===== src/rtl/barrel_shifter_pipelined.sv =====
// Pipelined barrel shifter: LSL/LSR/ASL/ASR/ROL/ROR/RLC/RRC at any power-of-2 width.
// Latency: STAGES advancing edges, the acceptance edge included; one operand per cycle.
// Backpressure: the whole pipeline stalls as one unit when the held result is not taken or Enable_In is low.
module barrel_shifter_pipelined #(
  parameter int DATA_WIDTH = 8,
  parameter int STAGES     = $clog2(DATA_WIDTH)
) (
  input  logic                  Clock_In,
  input  logic                  Reset_In,
  input  logic                  Enable_In,
  input  logic                  Valid_In,
  output logic                  Ready_Out,
  input  logic [2:0]            Shifter_Mode_In,
  input  logic [STAGES-1:0]     Shift_Bits_Length_In,
  input  logic                  Carry_In,
  input  logic [DATA_WIDTH-1:0] Data_In,
  output logic                  Valid_Out,
  input  logic                  Ready_In,
  output logic [DATA_WIDTH-1:0] Shifted_Data_Out,
  output logic                  Carry_Out,
  output logic                  Overflow_Out,
  output logic                  Zero_Out
);

  localparam logic [2:0] MODE_LSL = 3'd0;
  localparam logic [2:0] MODE_LSR = 3'd1;
  localparam logic [2:0] MODE_ASL = 3'd2;
  localparam logic [2:0] MODE_ASR = 3'd3;
  localparam logic [2:0] MODE_ROL = 3'd4;
  localparam logic [2:0] MODE_ROR = 3'd5;
  localparam logic [2:0] MODE_RLC = 3'd6;
  localparam logic [2:0] MODE_RRC = 3'd7;

  localparam int LAST = STAGES - 1;

  // Per-stage result registers; every stage owns one of these.
  logic                  vld_q   [STAGES];
  logic [DATA_WIDTH-1:0] data_q  [STAGES];
  logic                  carry_q [STAGES];
  logic                  ovf_q   [STAGES];

  // Side-band that travels with the operand. The last stage needs no copy
  // because nothing downstream consumes mode, amount or original MSB.
  logic [2:0]            mode_q  [STAGES-1];
  logic [STAGES-1:0]     amt_q   [STAGES-1];
  logic                  msb_q   [STAGES-1];

  // Inputs seen by each stage: the block ports for stage 0, the previous
  // stage's registers otherwise. Amount is kept LSB-aligned so that every
  // stage looks only at bit 0 of what it receives.
  logic                  src_vld   [STAGES];
  logic [2:0]            src_mode  [STAGES];
  logic [STAGES-1:0]     src_amt   [STAGES];
  logic [DATA_WIDTH-1:0] src_data  [STAGES];
  logic                  src_carry [STAGES];
  logic                  src_ovf   [STAGES];
  logic                  src_msb   [STAGES];

  // Next-state values produced by each stage's shift network.
  logic [DATA_WIDTH-1:0] data_d  [STAGES];
  logic                  carry_d [STAGES];
  logic                  ovf_d   [STAGES];

  logic advance;

  // The pipeline moves only when enabled and the output slot is free or being drained.
  assign advance   = Enable_In & (Ready_In | ~vld_q[LAST]);
  assign Ready_Out = advance;

  for (genvar i = 0; i < STAGES; i++) begin : g_stage
    localparam int SH = 1 << i;

    if (i == 0) begin : g_src_in
      assign src_vld[i]   = Valid_In;
      assign src_mode[i]  = Shifter_Mode_In;
      assign src_amt[i]   = Shift_Bits_Length_In;
      assign src_data[i]  = Data_In;
      assign src_carry[i] = Carry_In;
      assign src_ovf[i]   = 1'b0;
      assign src_msb[i]   = Data_In[DATA_WIDTH-1];
    end else begin : g_src_prev
      assign src_vld[i]   = vld_q[i-1];
      assign src_mode[i]  = mode_q[i-1];
      assign src_amt[i]   = amt_q[i-1];
      assign src_data[i]  = data_q[i-1];
      assign src_carry[i] = carry_q[i-1];
      assign src_ovf[i]   = ovf_q[i-1];
      assign src_msb[i]   = msb_q[i-1];
    end

    logic [DATA_WIDTH-1:0] stg_data;
    logic                  stg_carry;
    logic                  stg_ovf;
    logic [DATA_WIDTH:0]   stg_vec;
    logic [DATA_WIDTH:0]   stg_rot;
    logic [SH-1:0]         stg_out_bits;

    // Shift by the fixed distance SH when this stage's amount bit is set.
    // Carry is overwritten only by a stage that actually shifts, so the
    // last shifting stage leaves the correct final carry behind.
    always_comb begin
      stg_data     = src_data[i];
      stg_carry    = src_carry[i];
      stg_ovf      = src_ovf[i];
      stg_vec      = {src_carry[i], src_data[i]};
      stg_rot      = stg_vec;
      stg_out_bits = src_data[i][DATA_WIDTH-1 -: SH];
      if (src_amt[i][0]) begin
        case (src_mode[i])
          MODE_LSL, MODE_ASL: begin
            stg_data  = {src_data[i][DATA_WIDTH-1-SH:0], {SH{1'b0}}};
            stg_carry = src_data[i][DATA_WIDTH-SH];
          end
          MODE_LSR: begin
            stg_data  = {{SH{1'b0}}, src_data[i][DATA_WIDTH-1:SH]};
            stg_carry = src_data[i][SH-1];
          end
          MODE_ASR: begin
            // The current MSB is still the original MSB, ASR never changes it.
            stg_data  = {{SH{src_data[i][DATA_WIDTH-1]}}, src_data[i][DATA_WIDTH-1:SH]};
            stg_carry = src_data[i][SH-1];
          end
          MODE_ROL: begin
            stg_data  = {src_data[i][DATA_WIDTH-1-SH:0], src_data[i][DATA_WIDTH-1 -: SH]};
            stg_carry = src_data[i][DATA_WIDTH-SH];
          end
          MODE_ROR: begin
            stg_data  = {src_data[i][SH-1:0], src_data[i][DATA_WIDTH-1:SH]};
            stg_carry = src_data[i][SH-1];
          end
          MODE_RLC: begin
            stg_rot   = {stg_vec[DATA_WIDTH-SH:0], stg_vec[DATA_WIDTH -: SH]};
            stg_data  = stg_rot[DATA_WIDTH-1:0];
            stg_carry = stg_rot[DATA_WIDTH];
          end
          MODE_RRC: begin
            stg_rot   = {stg_vec[SH-1:0], stg_vec[DATA_WIDTH:SH]};
            stg_data  = stg_rot[DATA_WIDTH-1:0];
            stg_carry = stg_rot[DATA_WIDTH];
          end
          default: begin
            stg_data  = src_data[i];
            stg_carry = src_carry[i];
          end
        endcase
        // ASL overflow: every bit leaving the top, and every bit landing in
        // the MSB, must match the operand's original sign bit.
        if (src_mode[i] == MODE_ASL) begin
          if ((stg_out_bits != {SH{src_msb[i]}}) || (stg_data[DATA_WIDTH-1] != src_msb[i])) begin
            stg_ovf = 1'b1;
          end
        end
      end
    end

    assign data_d[i]  = stg_data;
    assign carry_d[i] = stg_carry;
    assign ovf_d[i]   = stg_ovf;
  end

  // Advance every stage together; reset discards all in-flight operands.
  always_ff @(posedge Clock_In or negedge Reset_In) begin
    if (!Reset_In) begin
      for (int i = 0; i < STAGES; i++) begin
        vld_q[i]   <= 1'b0;
        data_q[i]  <= '0;
        carry_q[i] <= 1'b0;
        ovf_q[i]   <= 1'b0;
      end
      for (int i = 0; i < STAGES - 1; i++) begin
        mode_q[i] <= '0;
        amt_q[i]  <= '0;
        msb_q[i]  <= 1'b0;
      end
    end else if (advance) begin
      for (int i = 0; i < STAGES; i++) begin
        vld_q[i]   <= src_vld[i];
        data_q[i]  <= data_d[i];
        carry_q[i] <= carry_d[i];
        ovf_q[i]   <= ovf_d[i];
      end
      for (int i = 0; i < STAGES - 1; i++) begin
        mode_q[i] <= src_mode[i];
        amt_q[i]  <= src_amt[i] >> 1;
        msb_q[i]  <= src_msb[i];
      end
    end
  end

  assign Valid_Out        = vld_q[LAST];
  assign Shifted_Data_Out = data_q[LAST];
  assign Carry_Out        = carry_q[LAST];
  assign Overflow_Out     = ovf_q[LAST];
  // Qualified by valid so that an empty pipeline never reports a zero result.
  assign Zero_Out         = vld_q[LAST] & (data_q[LAST] == '0);

endmodule


===== config.mk =====
export PLATFORM = asap7
export DESIGN_NAME = barrel_shifter_pipelined
export DESIGN_NICKNAME = d
export VERILOG_FILES = /design/src/rtl/barrel_shifter_pipelined.sv
export SDC_FILE = /design/constraint.sdc
export NUM_CORES = 1
export LEC_CHECK = 0
export BUFFER_PORTS_ARGS = -buffer_cell BUFx2_ASAP7_75t_R
export CAP_MARGIN = 20
export CORE_UTILIZATION = 44
export CORNER = BC
export CTS_CLUSTER_SIZE = 25
export DETAILED_ROUTE_END_ITERATION = 10
export GPL_TIMING_DRIVEN = 0
export PLACE_DENSITY = 0.71
export SYNTH_ARGS = -nofsm -noshare
export SYNTH_HDL_FRONTEND = slang
export SYNTH_SLANG_ARGS = --single-unit

===== constraint.sdc =====
# times in ps, capacitances in fF
create_clock -name Clock_In -period 174 [get_ports Clock_In]
set_input_delay 26.1 -clock Clock_In [delete_from_list [all_inputs] [get_ports Clock_In]]
set_output_delay 26.1 -clock Clock_In [all_outputs]
set_load 2 [all_outputs]

==> impl_results.md, run 1 <==
* Status: finished, violations left
* Failing checks: setup timing
* Nets at around 430
* Layout cell share with drive strength beyond 1 at slightly above 40%
* Finished Cell Area at between 50 and 60 sq um
* Reg2reg path depth at 5
* Area grow syn2layout at 22.6%
* Worst Path Buf+Inv at 4
* Cell Area, Placed at approximately 47 sq um
* Crit-path most repeated cell: BUFx6f
* Die ar. at about 140 sq um
* H-tree depth at 2
* CTS buffer count at 5
* Width of the die at about 12 um
* Top Ports at 33
* WL M3 at 467 um
* Gate Count Post-Synth at 312
* Worst slew pin tran at around 140 ps
* Largest delay contributor family on the critical path: buffers and inverters
* Max Cap Violations at 0
* Worst slew margin at 56.1%
* Initial core utilization at around 45%
* Seq cells post-synth at 44
* Die Ht at 11.6 um
* Wire length on M2 at approximately 290 um
* Share of the synthesized area in the top cell type at 40.9%
* Core Util, Final at 55.4%
* Clk Latency, worst-skew pair at roughly 41 ps
* Final Skew at between 3 and 4 ps
* Async SR Flop Fraction at between 90% and 100%
* Drt drc at 0
* Fin. Hold Viols at 0
* Clock transition at path regs at 34 ps
* DR WL/cell at 1.75 um
* Core Area at approximately 90 sq um
* Ys Warns at 1
* Slew Limit Fails at 0
* Type of origin of the critical path: register
* Cell depth of the worst setup path at 5
* Data arrival, critical path at approximately 170 ps
* Fillers at between 500 and 600
* DRT Pass-1 Iters at 4
* # setup viols final at 3
* Tcrit/Tclk final at 110%
* Final worst setup slack at -18.0 ps
* Hold Crit Class: in -> async
* Final GP Congestion at 0.554
* Hold Worst Slack at roughly 4.9 ps
* Leak at 24.2 nW
* Via count at approximately 3200
* Critical path's largest stage delay at about 50 ps
* First-pass GRT wire length at 1380 um
* Post-DR vias/cell at roughly 6.6
* Post-route ant nets at 0
* Fmax at approximately 5200 MHz
* Sequential fraction of the synthesis area at 40.9%
* Antenna fix cells at 0
* GRT Util Overall at 7.87%
* Iteration-0 DRC Markers at 73
* Max FO, Critical Path at 4
* Total gr overflow at 0
* Overall power at roughly 0.0016 W
* Synth area leaders: DFFASRHQNx1 (41%), AO21x1 (8.1%), OA211x2 (8.0%), BUFx2 (5.2%), INVx1 (4.6%)
* CP required at between 100 and 150 ps
* Synth top cells by count: DFFASRHQNx1 (44), INVx1 (43), AO21x1 (38), BUFx2 (29), OA211x2 (28)
* CTS Root Cell: BUFx2
* Ys flop type: DFFASRHQNx1
* Number of global-route vias before repair at 2966
* Clock Path Buffers at 2
* CTS tree: built
* CP max-delay cell: DFFASRHQNx1
* Routed WL at 847 um
* VDD IR-drop max at 0.00942 V
* Most common cell in the synthesized netlist: DFFASRHQNx1
* Post-Syn Area at just over 40 sq um
* PortBufs at 32
* Largest net degree at the start of global routing at 45
* Synth area leader: DFFASRHQNx1
* RSZ-0062 raised after global routing: yes
* Critical path type: reg -> out
* Syn Area/Cell at between 0.1 and 0.15 sq um
* Routed length on M4 at 75 um
* Post-DP HPWL at roughly 630 um
* Clock Sinks at 44
* Fin crit period at between 150 and 200 ps
* Setup crit end kind: output pin
* Final TNS setup at -22.5 ps
* # rows at 35
* Power per cell area at roughly 32000 mW/mm^2
* Post-synth cell types at 28
* Worst path cell trace: OAI21x1, INVx2, BUFx6f, BUFx12f, BUFx6f
-- state kept, by name, summed over array words and instances, names as in the netlist --
signal            flops
data_q               16
Shifted_Data_Out      8
mode_q                6
amt_q                 3
carry_q               2
msb_q                 2
ovf_q                 2
src_vld               2
Carry_Out             1
Overflow_Out          1
Valid_Out             1
-- cells by family (layout without fill, tap and decap cells) --
logic type / count (synthesis) / in the layout / share of synthesized area, %
and+or+nand+nor: 79 / 79 / 17.5
DFF: 44 / 44 / 40.9
AOI/OAI and AO/OA: 113 / 113 / 30.7
xor gates and xnor gates: 1 / 1 / 0.393
other: 1 / 44 / 0.107
buffers and inverters: 74 / 134 / 10.4
-- final timing paths --
path                                               from        end  slack (ps)
worst max-delay path                          Valid_Out  Ready_Out         -18
worst min-delay path                           Reset_In  mode_q[0]           5
max in group asynchronous                      Reset_In  mode_q[3]         137
min in group Clock_In           Shift_Bits_Length_In[1]   amt_q[3]           6
worst max register to register                mode_q[5]   ovf_q[1]        -0.5
worst min register to register                 ovf_q[2]   ovf_q[2]          40
-- area by class of cell --
type                    count  area, sq um  share of cell area (%)
repair buffers             52         4.11                    8.22
clock buffers               6        0.598                    1.19
plain buffers              31         2.70                    5.39
well taps                  70         2.04                    4.08
inverters                  43         1.94                    3.88
tie cells                  44         1.92                    3.85
flip-flops and latches     44         16.7                    33.3
multi-input cells         193         19.9                    39.7
clock inverters             2        0.160                   0.321
-- power breakdown --
part | total, W | internal [W] | switching (W)
logic | 0.000802 | 0.000413 | 0.000389
clock network | 0.000219 | 0.0000858 | 0.000133
registers | 0.000589 | 0.000499 | 0.0000904
total | 0.00161 | 0.000998 | 0.000613
-- stage by stage --
| step | instances | setup WS, ps |
|---|---|---|
| finish | 485 | -18.0 |
| global route | 485 | -24.8 |
| CTS | 485 | -17.2 |
| detailed placement | 457 | -21.7 |
| global placement | 457 | -21.0 |
| floorplan | 355 | 2.73 |
-- layout by cell type, fill, tap and decap left out, drive strengths merged, types with 14 or more instances in the layout --
master     instances
BUF               89
INV               45
DFFASRHQN         44
TIEHI             44
AO21              38
OA211             28
NAND2             21
AND2              18
OA21              14
-- per-layer routing --
metal  GRT usage [%]  vias up  share of wire [%]
M3              18.4      151                 55
M4              1.95       18                8.9
M1                 -     1229                  -
M7                 0        -                  0
M2              15.8     1784                 34
M6                 0        0                  0
M5              1.68        0                1.8
-- timing repair --
action	CTS	global route
hold endpoints to repair	3	0
hold buffers	4	0
pin swaps	2	3
endpoints found under the setup margin	20	11
setup buffers	16	0
resized for setup	16	3
No activity file was read; power rests on OpenSTA's default activity.
==> run 2, diff against run 1 <==
- MAX_ROUTING_LAYER: default -> M5
- SKIP_LAST_GASP: default -> 1
==> run 2 against run 1 <==
  * Critical path depth did not move
  * Flip-flop and latch count did not move
  * The flow still finishes with violations (setup timing)
  * Fmax fell by 0.12%
  * Final cell count did not move
==> impl_results.md, run 2 (synthesis gave the netlist of run 1 again) <==
* Fmax at about 5200 MHz
* RSZ-0062 raised after global routing: yes
* Routed WL at 846 um
* Slew Limit Fails at 0
* DR WL/cell at about 1.7 um
* Via count at around 3100
* Final worst setup slack at -18.3 ps
* Number of global-route vias before repair at 2961
* Final Skew at around 4.6 ps
* Width of the die at approximately 12 um
* Status: finished, violations left
* Setup crit end kind: output pin
* # rows at 35
* CTS buffer count at 5
* CTS tree: built
* Largest register FFs at 16
* Total gr overflow at 0
* Die Ht at about 12 um
* Clock transition at path regs at ~33 ps
* Clock Path Buffers at 2
* H-tree depth at 2
* Leak at ~24 nW
* Layout cell share with drive strength beyond 1 at approximately 40%
* Die ar. at around 140 sq um
* Failing checks: setup timing
* Max FO, Critical Path at 4
* Power per cell area at ~32000 mW/mm^2
* Iteration-0 DRC Markers at 121
* Initial core utilization at between 40% and 50%
* Fillers at slightly above 500
* Post-route ant nets at 0
* PortBufs at 32
* Critical path type: reg -> out
* First-pass GRT wire length at between 1000 and 1500 um
* Largest net degree at the start of global routing at 45
* Area grow syn2layout at 22.7%
* Core Area at between 90 and 100 sq um
* CTS Root Cell: BUFx2
* Leading cell type in the layout, fill and taps excluded: BUFx2
* Fin. Hold Viols at 0
* DRT Pass-1 Iters at 4
* Clk Latency, worst-skew pair at between 40 and 50 ps
* Final TNS setup at -23.5 ps
* Commonest non-fill, non-tap cells in the layout: BUFx2 (62), DFFASRHQNx1 (44), TIEHIx1 (44)
* Clock Sinks at 44
* Biggest register: data_q
* Max Cap Violations at 0
* Type of origin of the critical path: register
* Hold Crit Class: in -> async
* Post-DP HPWL at ~630 um
* Data arrival, critical path at between 150 and 200 ps
* Nets at ~430
* CP required at approximately 150 ps
* Antenna fix cells at 0
* VDD IR-drop max at between 0.009 and 0.01 V
* Post-DR vias/cell at between 6 and 7
* # setup viols final at 3
* Setup WS pre-CTS at -21.7 ps
* Top Ports at 33
* Drt drc at 0
* Worst slew margin at between 50% and 60%
* Reg2reg path depth at 5
* GRT Util Overall at about a tenth
* Final GP Congestion at ~0.57
* Worst slew pin tran at ~140 ps
* Tcrit/Tclk final at 110%
* Fin crit period at 192 ps
* R2R setup slack at -2 ps
## run 2: cell count changes in the layout (fill, tap and decap cells not counted)
| cell | change |
|---|---|
| BUFx3 | -1 |
| BUFx6f | +1 |
## run 2: path summary, 6_finish.rpt
check                                   startpoint          to
hold reg to reg                           ovf_q[2]    ovf_q[2]
setup / recovery                         Valid_Out   Ready_Out
setup reg to reg                         mode_q[5]    ovf_q[1]
min in group Clock_In      Shift_Bits_Length_In[1]    amt_q[3]
max in group asynchronous                 Reset_In  src_vld[1]
hold / removal                            Reset_In   mode_q[0]
## run 2: where the power goes
| group | total (W) | leakage [nW] | switching [W] | internal (W) |
|---|---|---|---|---|
| combinational | 0.000804 | 18.5 | 0.000389 | 0.000415 |
| clock | 0.000220 | 0.560 | 0.000134 | 0.0000857 |
| sequential | 0.000590 | 5.15 | 0.0000908 | 0.000499 |
## run 2: metal layers
metal  wire length, um  share of wire (%)  up-vias  global-route usage, %
M4                  51                6.0       17                   1.33
M6                   0                  0        0                      -
M1                   -                  -     1229                      -
M5                  16                1.9        0                   1.78
M2                 311                 37     1756                   16.5
M3                 466                 55      137                   18.3
M7                   0                  0        -                      -
## run 2: through the flow
stage                     total power, W  instance area [sq um]  std cells  util (%)  hold WS, ps
final                            0.00161                   50.1        485      55.4         4.91
after global routing             0.00167                   50.1        485      55.4         4.55
after CTS                        0.00161                   50.0        485      55.3         5.13
after detailed placement         0.00133                   47.1        457      52.1         39.6
after global placement           0.00132                   47.1        457      52.1         39.3
after floorplan                  0.00119                   42.7        355         -         9.20
## run 2: timing repair
item,in CTS,in global routing
gates resized for setup,16,4
endpoints found under the hold margin,3,0
cloned,0,0
endpoints found under the setup margin,20,11
hold buffers,4,0
pin swaps,2,5
setup buffers,16,0
## run 2: critical path, stage by stage (launching register included)
cell and delay [ps]:
DFFASRHQNx1 50, OAI21x1 19, INVx2 12, BUFx6f 16, BUFx12f 12, BUFx6f 11
## run 2: area by class of cell
| class | instances | area (sq um) | share of cell area, % |
|---|---|---|---|
| Timing Repair Buffer | 52 | 4.11 | 8.21 |
| Inverter | 43 | 1.94 | 3.87 |
| Multi-Input combinational cell | 193 | 19.9 | 39.7 |
| Clock inverter | 2 | 0.160 | 0.320 |
| Clock buffer | 6 | 0.598 | 1.19 |
| Buffer | 31 | 2.76 | 5.50 |
| Sequential cell | 44 | 16.7 | 33.3 |
| Tie cell | 44 | 1.92 | 3.84 |
| Tap cell | 70 | 2.04 | 4.08 |
==> run 3, diff against run 2 <==
- CORE_UTILIZATION: 44 -> 40
- PLACE_DENSITY: 0.71 -> 0.66
==> run 3 against run 2 <==
  * The flow still finishes with violations (setup timing)
  * Global-route usage decreased by 0.79 points
  * Routed wire length stayed put
  * Fmax rose by 6.9%
  * Combinational power down 0.7%
  * Cell area hardly changed
  * Largest cell class unchanged
  * Largest power group unchanged
  * Highest routed layer unchanged
==> impl_results.md, run 3 (synthesis gave the netlist of run 1 again) <==
* Status: finished, violations left
* Failing checks: setup timing
* Critical path's largest stage delay at 50 ps
* CP max-delay cell: DFFASRHQNx1
* Grt M3 use at 16.7%
* Grt M4 use at 1.27%
* Die ar. at approximately 150 sq um
* Leading cell type in the layout, fill and taps excluded: BUFx2
* CTS buffer count at 5
* Setup crit end kind: output pin
* Slew Limit Fails at 0
* Total gr overflow at 0
* Clock Path Buffers at 2
* Number of global-route vias before repair at 2917
* Clk Latency, worst-skew pair at 41 ps
* Crit. Startpoint: Valid_Out
* CP required at 148 ps
* Worst Path Buf+Inv at 3
* Max Cap Violations at 0
* Routed WL at approximately 850 um
* R2R setup slack at -0.5 ps
* CTS tree: built
* Fmax at around 5600 MHz
* Post-route ant nets at 0
* Nets at 432
* Type of origin of the critical path: register
* Commonest non-fill, non-tap cells in the layout: BUFx2 (60), DFFASRHQNx1 (44), TIEHIx1 (44)
* Post-DP HPWL at about 640 um
* DRT Pass-1 Iters at 4
* Die Ht at approximately 12 um
* Core Area at around 100 sq um
* Crit path to: Ready_Out
* CTS Root Cell: BUFx2
* Antenna fix cells at 0
* Biggest register: data_q
* Initial core utilization at 40.7%
* Worst path cell trace: OAI21x1, INVx2, BUFx6f, BUFx6f
* Leak at roughly 24 nW
* Multi-input gate area at 19.9 sq um
* H-tree depth at 2
* Fin crit period at ~180 ps
* Fin. Hold Viols at 0
* DR WL/cell at 1.74 um
* Reg2reg path depth at 7
* Worst slew margin at between 50% and 60%
* Reg-to-reg startpoint: mode_q[3]
* Post-DR vias/cell at around 6.3
* Cell Area, Placed at between 40 and 50 sq um
* Final GP Congestion at roughly 0.56
* Crit-path most repeated cell: BUFx6f
* Clock transition at path regs at just over 30 ps
* Clock Sinks at 44
* Drt drc at 0
* VDD IR-drop max at between 0.01 and 0.015 V
* PortBufs at 32
* Area grow syn2layout at 22.8%
* Critical path type: reg -> out
* First-pass GRT wire length at between 1000 and 1500 um
* Top Ports at 33
* FF-to-FF End: data_q[15]
* M2 Usage GRT at ~15%
* RSZ-0062 raised after global routing: yes
* Overall power at between 0.0015 and 0.002 W
* Hold Crit Class: in -> reg
* # rows at 37
* Finished Cell Area at approximately 50 sq um
* # setup viols final at 3
* Reg area at 16.7 sq um
* Tcrit/Tclk final at 103%
* Largest register FFs at 16
* Final worst setup slack at -5.82 ps
* Worst slew pin tran at between 150 and 200 ps
* GRT Util Overall at around a tenth
* Layout cell share with drive strength beyond 1 at 40.0%
* Largest net degree at the start of global routing at 45
* Final Skew at between 4 and 5 ps
* Via count at between 3000 and 4000
* Max FO, Critical Path at 4
* GRT busiest layer: M3
* Fillers at just under 600
* Width of the die at between 10 and 15 um
* Iteration-0 DRC Markers at 76
* Data arrival, critical path at around 150 ps
* Power per cell area at 33000 mW/mm^2
* Cell depth of the worst setup path at 4
* Largest delay contributor family on the critical path: flip-flops
==> run 3: cell count changes in the layout (fill, tap and decap cells not counted), sizes merged <==
cell / change
INV: -2
==> run 3: how the worst min path moves through the flow <==
| stage | end | startpoint | cells past startpoint |
|---|---|---|---|
| final | Valid_Out | Ready_In | 3 |
| after CTS | Valid_Out | Ready_In | 3 |
| after global placement | Carry_Out | Carry_Out | 1 |
| after detailed placement | ovf_q[2] | ovf_q[2] | 1 |
| after global routing | Valid_Out | Ready_In | 3 |
| after floorplan | Carry_Out | Reset_In | 0 |
==> run 3: report_power, final <==
group | leakage (nW) | internal, W | switching, W
logic | 18.2 | 0.000411 | 0.000387
registers | 5.15 | 0.000499 | 0.0000893
clock network | 0.826 | 0.000143 | 0.000126
total | 24.2 | 0.00105 | 0.000602
==> run 3: what timing repair did <==
action	4_1_cts	5_1_grt
resized for setup	16	5
hold endpoints to repair	3	0
setup buffers	13	3
endpoints found under the setup margin	20	13
hold buffers	3	0
gates cloned	0	0
pin swaps	4	8
==> run 3: per-layer routing <==
metal	up-vias	wire length, um
M3	124	470
M4	15	44
M2	1718	316
M1	1225	-
M6	0	0
M5	0	14
M7	-	0
==> run 3: through the flow <==
stage          worst slack, ps  hold WS, ps  std cells  util (%)  TNS (ps)
2_1_floorplan             2.73         9.20        355         -         0
3_3_place_gp             -21.5         39.3        461      47.0     -58.6
3_5_place_dp             -22.0         39.5        461      47.0     -66.2
4_1_cts                  -15.4         1.63        485      49.8     -17.7
5_1_grt                  -13.6        0.596        487      50.0     -32.6
6_report                 -5.82         1.34        487      50.0     -8.39
==> run 3: worst reg2reg max path, stage by stage, from the launching register on <==
cell         delay (ps)
DFFASRHQNx1          47
BUFx6f               17
NOR2x1                8
AO32x1               26
BUFx3                15
OR3x1                19
OA211x2              25
AO21x1               16
==> run 3: final cells by class <==
cell class | count | area share, %
plain buffers | 30 | 5.00
clock buffers | 8 | 2.01
inverters | 43 | 3.87
multi-input cells | 193 | 39.6
flip-flops and latches | 44 | 33.3
well taps | 74 | 4.30
tie cells | 44 | 3.84
repair buffers | 51 | 8.06
